===== config.mk =====
export PLATFORM = asap7
export DESIGN_NAME = mem_host_responder
export DESIGN_NICKNAME = d
export VERILOG_FILES = /design/src/rtl/mem_host_pkg.sv /design/src/rtl/mem_host_responder.sv
export SDC_FILE = /design/constraint.sdc
export NUM_CORES = 2
export LEC_CHECK = 0
export BUFFER_PORTS_ARGS = -buffer_cell BUFx2_ASAP7_75t_R
export CAP_MARGIN = 20
export CORE_UTILIZATION = 30
export CORNER = BC
export DETAILED_ROUTE_END_ITERATION = 10
export PLACE_DENSITY = 0.57
export REMOVE_ABC_BUFFERS = 1
export SETUP_SLACK_MARGIN = 5.0
export SYNTH_ARGS = -nofsm -noshare
export SYNTH_HDL_FRONTEND = slang
export SYNTH_SLANG_ARGS = --single-unit

===== constraint.sdc =====
# times in ps, capacitances in fF
create_clock -name clk -period 220 [get_ports clk]
set_input_delay 22 -clock clk [delete_from_list [all_inputs] [get_ports clk]]
set_output_delay 22 -clock clk [all_outputs]
set_load 1 [all_outputs]

===== src/rtl/mem_host_pkg.sv =====
// Shared types and defaults for the cache-line host port responder.
// Op codes match the 2-bit op_host encoding driven by the mem_system caches.
package mem_host_pkg;

   localparam int LINE_W_DEF = 512;
   localparam int BEAT_W_DEF = 64;
   localparam int ADDR_W_DEF = 32;

   typedef enum logic [1:0] {
      OP_IDLE  = 2'b00,
      OP_READ  = 2'b01,
      OP_WRITE = 2'b10,
      OP_RSVD  = 2'b11
   } host_op_t;

   typedef enum logic [2:0] {
      ST_IDLE,
      ST_READ,
      ST_WRITE,
      ST_RESP,
      ST_HOLD
   } resp_state_t;

endpackage


===== src/rtl/mem_host_responder.sv =====
// Memory-controller end of the cache-line host port: splits each line
// request into BEAT_W beats on an Avalon-style backend port.
module mem_host_responder
   import mem_host_pkg::*;
#(
   parameter int LINE_W = LINE_W_DEF,
   parameter int BEAT_W = BEAT_W_DEF,
   parameter int ADDR_W = ADDR_W_DEF
) (
   input  logic              clk,
   input  logic              rst_n,
   input  logic [1:0]        op_host,
   input  logic [ADDR_W-1:0] AddrOut_host,
   input  logic [LINE_W-1:0] DataOut_host,
   output logic [LINE_W-1:0] DataIn_host,
   output logic              rd_valid_host,
   output logic              tx_done_host,
   output logic [ADDR_W-1:0] mem_addr,
   output logic              mem_rd,
   output logic              mem_wr,
   output logic [BEAT_W-1:0] mem_wdata,
   input  logic              mem_wait,
   input  logic [BEAT_W-1:0] mem_rdata,
   input  logic              mem_rvalid
);

   localparam int BEATS  = LINE_W / BEAT_W;
   localparam int CNT_W  = $clog2(BEATS + 1);
   localparam int IDX_W  = $clog2(BEATS);
   localparam int BOFF   = $clog2(BEAT_W / 8);
   localparam int LINE_B = LINE_W / 8;
   localparam logic [CNT_W-1:0]  BEATS_C   = CNT_W'(BEATS);
   localparam logic [ADDR_W-1:0] LINE_MASK = ADDR_W'(LINE_B - 1);

   resp_state_t                   r_state, w_state;
   logic [ADDR_W-1:0]             r_base, w_base;
   logic [BEATS-1:0][BEAT_W-1:0]  r_line, w_line;
   logic [CNT_W-1:0]              r_issue, w_issue;
   logic [CNT_W-1:0]              r_rcv, w_rcv;
   logic [ADDR_W-1:0]             r_mem_addr, w_mem_addr;
   logic                          r_mem_rd, w_mem_rd;
   logic                          r_mem_wr, w_mem_wr;
   logic [BEAT_W-1:0]             r_mem_wdata, w_mem_wdata;
   logic [LINE_W-1:0]             r_data_in, w_data_in;
   logic                          r_rd_valid, w_rd_valid;
   logic                          r_tx_done, w_tx_done;

   logic                          w_accept;
   logic [CNT_W-1:0]              w_issue_inc;
   logic [ADDR_W-1:0]             w_host_base;
   logic [ADDR_W-1:0]             w_next_addr;

   assign w_accept    = (r_mem_rd | r_mem_wr) & ~mem_wait;
   assign w_issue_inc = r_issue + 1'b1;
   assign w_host_base = AddrOut_host & ~LINE_MASK;
   assign w_next_addr = r_base + (ADDR_W'(w_issue_inc) << BOFF);

   always_comb begin
      w_state     = r_state;
      w_base      = r_base;
      w_line      = r_line;
      w_issue     = r_issue;
      w_rcv       = r_rcv;
      w_mem_addr  = r_mem_addr;
      w_mem_rd    = r_mem_rd;
      w_mem_wr    = r_mem_wr;
      w_mem_wdata = r_mem_wdata;
      w_data_in   = r_data_in;
      w_rd_valid  = 1'b0;
      w_tx_done   = 1'b0;

      case (r_state)
         ST_IDLE: begin
            if (host_op_t'(op_host) != OP_IDLE) begin
               w_base  = w_host_base;
               w_line  = DataOut_host;
               w_issue = '0;
               w_rcv   = '0;
               case (host_op_t'(op_host))
                  OP_READ: begin
                     w_state    = ST_READ;
                     w_mem_rd   = 1'b1;
                     w_mem_addr = w_host_base;
                  end
                  OP_WRITE: begin
                     w_state     = ST_WRITE;
                     w_mem_wr    = 1'b1;
                     w_mem_addr  = w_host_base;
                     w_mem_wdata = DataOut_host[BEAT_W-1:0];
                  end
                  default: begin
                     w_state   = ST_RESP;
                     w_tx_done = 1'b1;
                  end
               endcase
            end
         end

         ST_READ: begin
            if (w_accept) begin
               w_issue = w_issue_inc;
               if (w_issue_inc < BEATS_C) w_mem_addr = w_next_addr;
               else                       w_mem_rd   = 1'b0;
            end
            // Beats come back in issue order, so rcv_cnt is the slot index.
            if (mem_rvalid && (r_rcv != BEATS_C)) begin
               w_line[r_rcv[IDX_W-1:0]] = mem_rdata;
               w_rcv = r_rcv + 1'b1;
            end
            if (r_rcv == BEATS_C) begin
               w_state    = ST_RESP;
               w_tx_done  = 1'b1;
               w_rd_valid = 1'b1;
               w_data_in  = r_line;
            end
         end

         ST_WRITE: begin
            if (w_accept) begin
               w_issue = w_issue_inc;
               if (w_issue_inc < BEATS_C) begin
                  w_mem_addr  = w_next_addr;
                  w_mem_wdata = r_line[w_issue_inc[IDX_W-1:0]];
               end else begin
                  w_mem_wr = 1'b0;
               end
            end
            if (r_issue == BEATS_C) begin
               w_state   = ST_RESP;
               w_tx_done = 1'b1;
            end
         end

         ST_RESP: w_state = ST_HOLD;

         ST_HOLD: begin
            if (host_op_t'(op_host) == OP_IDLE) w_state = ST_IDLE;
         end

         default: w_state = ST_IDLE;
      endcase
   end

   always_ff @(posedge clk or negedge rst_n) begin
      if (!rst_n) begin
         r_state     <= ST_IDLE;
         r_base      <= '0;
         r_line      <= '0;
         r_issue     <= '0;
         r_rcv       <= '0;
         r_mem_addr  <= '0;
         r_mem_rd    <= 1'b0;
         r_mem_wr    <= 1'b0;
         r_mem_wdata <= '0;
         r_data_in   <= '0;
         r_rd_valid  <= 1'b0;
         r_tx_done   <= 1'b0;
      end else begin
         r_state     <= w_state;
         r_base      <= w_base;
         r_line      <= w_line;
         r_issue     <= w_issue;
         r_rcv       <= w_rcv;
         r_mem_addr  <= w_mem_addr;
         r_mem_rd    <= w_mem_rd;
         r_mem_wr    <= w_mem_wr;
         r_mem_wdata <= w_mem_wdata;
         r_data_in   <= w_data_in;
         r_rd_valid  <= w_rd_valid;
         r_tx_done   <= w_tx_done;
      end
   end

   assign DataIn_host   = r_data_in;
   assign rd_valid_host = r_rd_valid;
   assign tx_done_host  = r_tx_done;
   assign mem_addr      = r_mem_addr;
   assign mem_rd        = r_mem_rd;
   assign mem_wr        = r_mem_wr;
   assign mem_wdata     = r_mem_wdata;

endmodule


# After elaboration in Yosys (flattened, before gate mapping)

Cells that the tools add are included.

Flip-flop bits (word level): 1161
Bits in writable memories: 0
Latch bits: 0
Word-level logic and storage cells: 115
Memories kept: 0
Output and inout bits: 612
Input port bits: 614
Bits in read-only memories: 0

Shifts and indexed selects: 0
Multiply operators: 0
Reductions and logical operators: 19
Mux-type cells: 43
Divide/modulo/power cells: 0
Bitwise logic cells: 3
Eq/ne operators: 24
Add/subtract/negate cells: 3
Order comparisons: 4

Operators by type and width:

| kind                                                       | number |
|---|---|
| 2-to-1 mux 512 bit                                         | 2 |
| case mux 512 bit (2 select lines)                          | 1 |
| bitwise mux 512 bit                                        | 1 |
| 2-to-1 mux 64 bit                                          | 6 |
| binary-select mux 64 bit (select 3 bit)                    | 1 |
| demux 64 bit (select 3 bit)                                | 1 |
| 2-to-1 mux 32 bit                                          | 4 |
| case mux 64 bit (2 select lines)                           | 1 |
| case mux 32 bit (2 select lines)                           | 1 |
| adder 32 x 7 -> 32 bit                                     | 1 |
| != test 2 bit, second input constant                       | 11 |
| AND reduction 5 bit                                        | 4 |
| case mux 4 bit (2 select lines)                            | 2 |
| case mux 3 bit (5 select lines)                            | 1 |
| 2-to-1 mux 3 bit                                           | 4 |
| 2-to-1 mux 4 bit                                           | 3 |
| 2-to-1 mux 1 bit                                           | 11 |
| adder 4 x 1 -> 4 bit, second input constant                | 2 |
| == test 4 bit, second input constant                       | 2 |
| less-than comparator 3 x 4 -> 1 bit, second input constant | 2 |
| != test 2 x 1 -> 1 bit, second input constant              | 4 |
| nonzero test 2 bit                                         | 4 |
| == test 3 x 2 -> 1 bit, second input constant              | 2 |
| AND reduction 3 bit                                        | 2 |
| other kinds (19)                                           | 23 |

# Depth between registers and ports, before layout

Word-level depth: 7
Depth in mapped cells: 9
Mapped depth without buffers: 5

# Least setup slack after synthesis

No wires, ideal clock.

Kind: register to register
Start: reg r_issue[2]
End: reg r_mem_wdata[62], in the netlist mem_wdata[62]
Cell stages (with the launch flop): 9
Buffers on the path: 3
Path slack: 2.6 ps
Required time: 204.6 ps
Arrival time: 202.1 ps
Period minus slack after synthesis: 217.4 ps
Setup time: 15.4 ps
Path through: DFFASRHQNx1 -> BUFx2 -> NOR2x1 -> AOI21x1 -> OA21x2 -> BUFx3 -> BUFx2 -> AOI21x1 -> AOI22x1

Word-level cells in the longest chain between the ends: 6
Elaborated cells on any way between the ends: 9
Classes of those cells: add/sub (1); order compare (1); eq/ne (1); mux (5); reduce/logical (1)

RTL lines:

| what                                    | line                      | RTL |
|---|---|---|
| start: declaration                      | mem_host_responder.sv:38  | `logic [CNT_W-1:0] r_issue, w_issue;` |
| start signal: assignment                | mem_host_responder.sv:162 | `r_issue <= w_issue;` |
| adder 4 x 1 -> 4 bit (*)                | mem_host_responder.sv:54  | `assign w_issue_inc = r_issue + 1'b1;` |
| binary-select mux 64 bit (select 3 bit) | mem_host_responder.sv:123 | `w_mem_wdata = r_line[w_issue_inc[IDX_W-1:0]];` |
| 2-to-1 mux 64 bit (implied by the code) | mem_host_responder.sv:123 |  |
| 2-to-1 mux 64 bit                       | mem_host_responder.sv:121 | `if (w_issue_inc < BEATS_C) begin` |
| 2-to-1 mux 64 bit                       | mem_host_responder.sv:119 | `if (w_accept) begin` |
| case mux 64 bit (2 select lines)        | mem_host_responder.sv:72  | `case (r_state)` |
| end signal: assignment                  | mem_host_responder.sv:167 | `r_mem_wdata <= w_mem_wdata;` |
| end: declaration                        | mem_host_responder.sv:43  | `logic [BEAT_W-1:0] r_mem_wdata, w_mem_wdata;` |

Mark *: on every way between the ends. The rest lies on a longest branch, timed or not. The select of a mux whose other input is x is not followed.
A chain may end at the register's enable or synchronous reset.

# Worst setup path in the final report

Start: reg r_state[1]
End: reg r_line[265] (netlist name)

Word-level cells in the longest chain between the ends: 3
Elaborated cells on any way between the ends: 7
Classes of those cells: eq/ne (3); mux (1); reduce/logical (3)

RTL lines:

| what                                                                 | line                      | RTL |
|---|---|---|
| start: declaration                                                   | mem_host_responder.sv:35  | `resp_state_t r_state, w_state;` |
| start signal: assignment                                             | mem_host_responder.sv:159 | `r_state <= w_state;` |
| == test 3 x 1 -> 1 bit or zero test 3 bit (tied branches)            | mem_host_responder.sv:72  |  |
| != test 2 bit (no source line) or nonzero test 2 bit (tied branches) | n/a                       |  |
| AND reduction 3 bit (no source line)                                 | n/a                       |  |
| end signal: assignment                                               | mem_host_responder.sv:161 | `r_line <= w_line;` |
| end: declaration                                                     | mem_host_responder.sv:37  | `logic [BEATS-1:0][BEAT_W-1:0] r_line, w_line;` |

Several ways; a longest one is shown, not always the timed one.

==> key figures <==
Outcome
  • Status: complete, but fails checks
  • Failing checks: setup timing

Die
  • I/O pin count: 1,226
  • Row Count: 198
  • Die Y: 55.7 um
  • Die footprint: 3110 um^2
  • Initial Util: 30.2%
  • Core Region: 2870 um^2
  • Width of the die: 55.7 um

GRT
  • GRT Util Overall: 13.0%
  • Total grt overflow: 0
  • First-pass GRT wire length: 48,200 um
  • Largest net degree at the start of global routing: 69
  • Vias in the first global route: 71.4k

Critical path
  • CP endpoint kind: register
  • Critical path launch point: r_state[1]$_DFFE_PN0P_
  • Crit path kind: reg2reg
  • Crit path arrival time: 317 ps
  • Reg2Reg Launch Point: r_state[1]$_DFFE_PN0P_
  • WP data required: 281 ps
  • Worst setup SP type: register
  • Worst Path Max Fanout: 7

Synth
  • Synth cell types: 42
  • Cell area after synthesis: 866 um^2
  • Synth Instances: 5,986
  • Synth top cells by count: DFFASRHQNx1 (1,158), AO21x1 (885), INVx1 (733)
  • Top-count cell post-synth: DFFASRHQNx1
  • Syn Area/Cell: 0.145 um^2
  • Register bit total from synthesis: 1,158
  • Synthesis Warnings: 1
  • Synth top area share: 50.7%
  • Sequential share of the synthesized area: 50.7%
  • Synth area leader: DFFASRHQNx1
  • Post-synth top flop: DFFASRHQNx1
  • Asr flop ratio synth: 100%
  • Top post-synthesis cells by area: DFFASRHQNx1 (51%), AO21x1 (8.9%), OA21x2 (7.2%), NAND2x1 (6.0%), NOR2x1 (5.3%)

Finish
  • Register area: 439 um^2
  • Nets: 11.6k
  • Share of layout cells above drive strength 1: 50.8%
  • Syn-to-layout area delta: 49.5%
  • Fill cells: 13.1k
  • # diodes: 0
  • Final core utilization: 45.1%
  • Area of the multi-input gates: 361 um^2

Hold path
  • Path type of the worst min-delay path: in2reg
  • Hold path startpoint: DataOut_host[467]

CTS
  • Max clock buf depth: 3
  • Reg clk slew, reported paths: 15 ps
  • CTS sink cnt: 1,158
  • Clock latency on the worst-skew pair: 82 ps
  • TritonCTS Buffers: 67
  • Clk Tree Root Cell: BUFx16f
  • Depth of the CTS H-tree: 3
  • TritonCTS clock tree: built

Route
  • Post-route DRC: 0
  • Initial DRC Count: 2,089
  • DRT Wirelength: 36,700 um
  • Router iterations before antenna repair: 4
  • ANT nets after route: 0
  • Routed WL per cell: 3.14 um
  • Routed vias: 85.0k
  • DR vias/cell: 7.29

Power and ir drop
  • Highest ir drop seen on vdd: 15.5 mV
  • Seq pwr share: 28.7%
  • Psw: 18,100 uW
  • Pwr per Cell Area: 35,800 nW/um^2
  • Final Total Pwr: 46,400 uW
  • Clock power share: 16.5%
  • Combinational power share: 54.8%
  • Net Sw Frac: 39.0%
  • Pint: 28,300 uW
  • Leak Pwr: 0.720 uW

STA
  • Max Freq: 3.91 GHz
  • RSZ-0062 raised after global routing: yes
  • Clk_skew: 10.4 ps
  • Final Cycle Share: 116%
  • Worst Slack Setup Final: -35.7 ps
  • Slew Viols, Final: 0
  • Worst-margin pin slew: 253 ps
  • Max-slew headroom: 21.0%
  • Final Critical Period: 256 ps
  • # setup viols final: 1,090
  • Hold_ws: 6.32 ps
  • Final Hold Fails: 0

Place
  • IO buf count: 1,216
  • Final HPWL DP: 25,900 um
  • Pre-CTS WS: -36.0 ps
  • Placer Congestion: 0.609

Flow run
  • Max cap viols: 0
layout by cell type, fill, tap and decap left out, types with 13 or more instances in the layout:
| cell | netlist | routed |
|---|---|---|
| NOR2x2 | 1 | 97 |
| OR4x1 | 24 | 24 |
| NOR2x1 | 525 | 429 |
| OR2x2 | 111 | 110 |
| AO22x1 | 116 | 114 |
| OR3x1 | 45 | 45 |
| AOI22x1 | 46 | 46 |
| XNOR2x2 | 15 | 15 |
| AO221x1 | 64 | 64 |
| BUFx4 | 0 | 31 |
| BUFx6f | 55 | 240 |
| BUFx4f | 10 | 17 |
| AND2x2 | 53 | 45 |
| AND3x1 | 79 | 60 |
| AOI21x1 | 44 | 44 |
| OAI21x1 | 13 | 13 |
| OA21x2 | 609 | 609 |
| AO21x2 | 225 | 228 |
| DFFASRHQNx1 | 1158 | 1158 |
| BUFx24 | 0 | 62 |
| OA211x2 | 84 | 85 |
| OAI22x1 | 25 | 25 |
| BUFx2 | 328 | 3578 |
| BUFx3 | 38 | 273 |
| BUFx16f | 0 | 13 |
| AO21x1 | 885 | 882 |
| AO32x1 | 36 | 32 |
| NAND2x1 | 593 | 590 |
| TIEHIx1 | 1 | 1158 |
| BUFx12f | 21 | 119 |
| INVx1 | 733 | 731 |
critical path: stages (launching register included):
cell,delay [ps]
DFFASRHQNx1,52
AND2x4,22
OA211x2,32
AO32x2,41
BUFx12f,19
BUFx6f,18
BUFx12f,13
NOR2x2,9
AO21x2,13
layer usage:
metal	track usage, %	vias up	wire length [um]	part of all wire [%]
M1	-	28600	-	-
M2	29.5	47400	12100	33
M3	26.2	7943	17600	48
M4	4.66	1055	5340	15
M5	3.26	24	1500	4.1
M6	0.0748	14	13	0.035
M7	0	-	29	0.079
cells by family (layout without fill, tap and decap cells):
kind of cell | count (synthesis) | after routing | synth area share [%]
other | 2 | 1161 | 0.0101
adders and majority gates | 1 | 1 | 0.0151
and+or+nand+nor | 1454 | 1454 | 14.8
AOI/OAI and AO/OA | 2166 | 2167 | 25.6
xor gates and xnor gates | 18 | 18 | 0.333
DFF | 1158 | 1158 | 50.7
buffers and inverters | 1187 | 5111 | 8.55
what timing repair did:
action / in CTS / in global routing
hold endpoints to repair: 1148 / 393
pin swaps: 66 / 70
resized for setup: 253 / 224
setup buffers: 43 / 60
endpoints found under the setup margin: 1108 / 1149
hold buffers: 1845 / 510
cloned: 43 / 40
worst paths after layout:
check                                               endpoint  depth (start not counted)  slack [ps]
worst max-delay path                 r_line[265]$_DFFE_PN0P_                          8         -36
worst min-delay path                 r_line[467]$_DFFE_PN0P_                          6           6
worst max register to register       r_line[265]$_DFFE_PN0P_                          8         -36
worst min register to register     mem_wdata[27]$_DFFE_PN0P_                          1          39
max in group asynchronous       DataIn_host[140]$_DFFE_PN0P_                          7          -8
min in group asynchronous            r_line[256]$_DFFE_PN0P_                          5          19
final cells by class:
class | instances | area share [%]
timing repair buffer | 4259 | 27.6
inverter | 735 | 2.50
clock inverter | 25 | 0.314
sequential | 1158 | 33.9
multi-input combinational | 3640 | 27.9
tie | 1161 | 3.92
timing repair inverter | 1 | 0.00675
tap | 596 | 1.34
clock buffer | 91 | 2.51
registers in the layout, summed over array words and instances (netlist names):
| signal | cells |
|---|---|
| mem_wr | 1 |
| mem_addr | 29 |
| tx_done_host | 1 |
| r_base | 26 |
| DataIn_host | 512 |
| r_issue | 4 |
| r_state | 3 |
| rd_valid_host | 1 |
| mem_rd | 1 |
| r_line | 512 |
| mem_wdata | 64 |
| r_rcv | 4 |
power groups by stage:
stage               Sequential [uW]  Clock [uW]  Combinational (uW)
floorplan                     13000           0               12700
global placement              13300           0               21200
detailed placement            13300           0               21300
CTS                           13200        7660               23800
global route                  13400        7890               26300
finish                        13300        7650               25500
stage by stage:
| step | cell area, um^2 | cells | TNS (ps) |
|---|---|---|---|
| after floorplan | 875 | 6693 | -1766320 |
| after global placement | 1040 | 9016 | -12848 |
| after detailed placement | 1040 | 9016 | -14809 |
| after CTS | 1240 | 11100 | -11062 |
| after global routing | 1300 | 11700 | -26050 |
| final | 1300 | 11700 | -16645 |
Power figures use the tool's default switching activity.
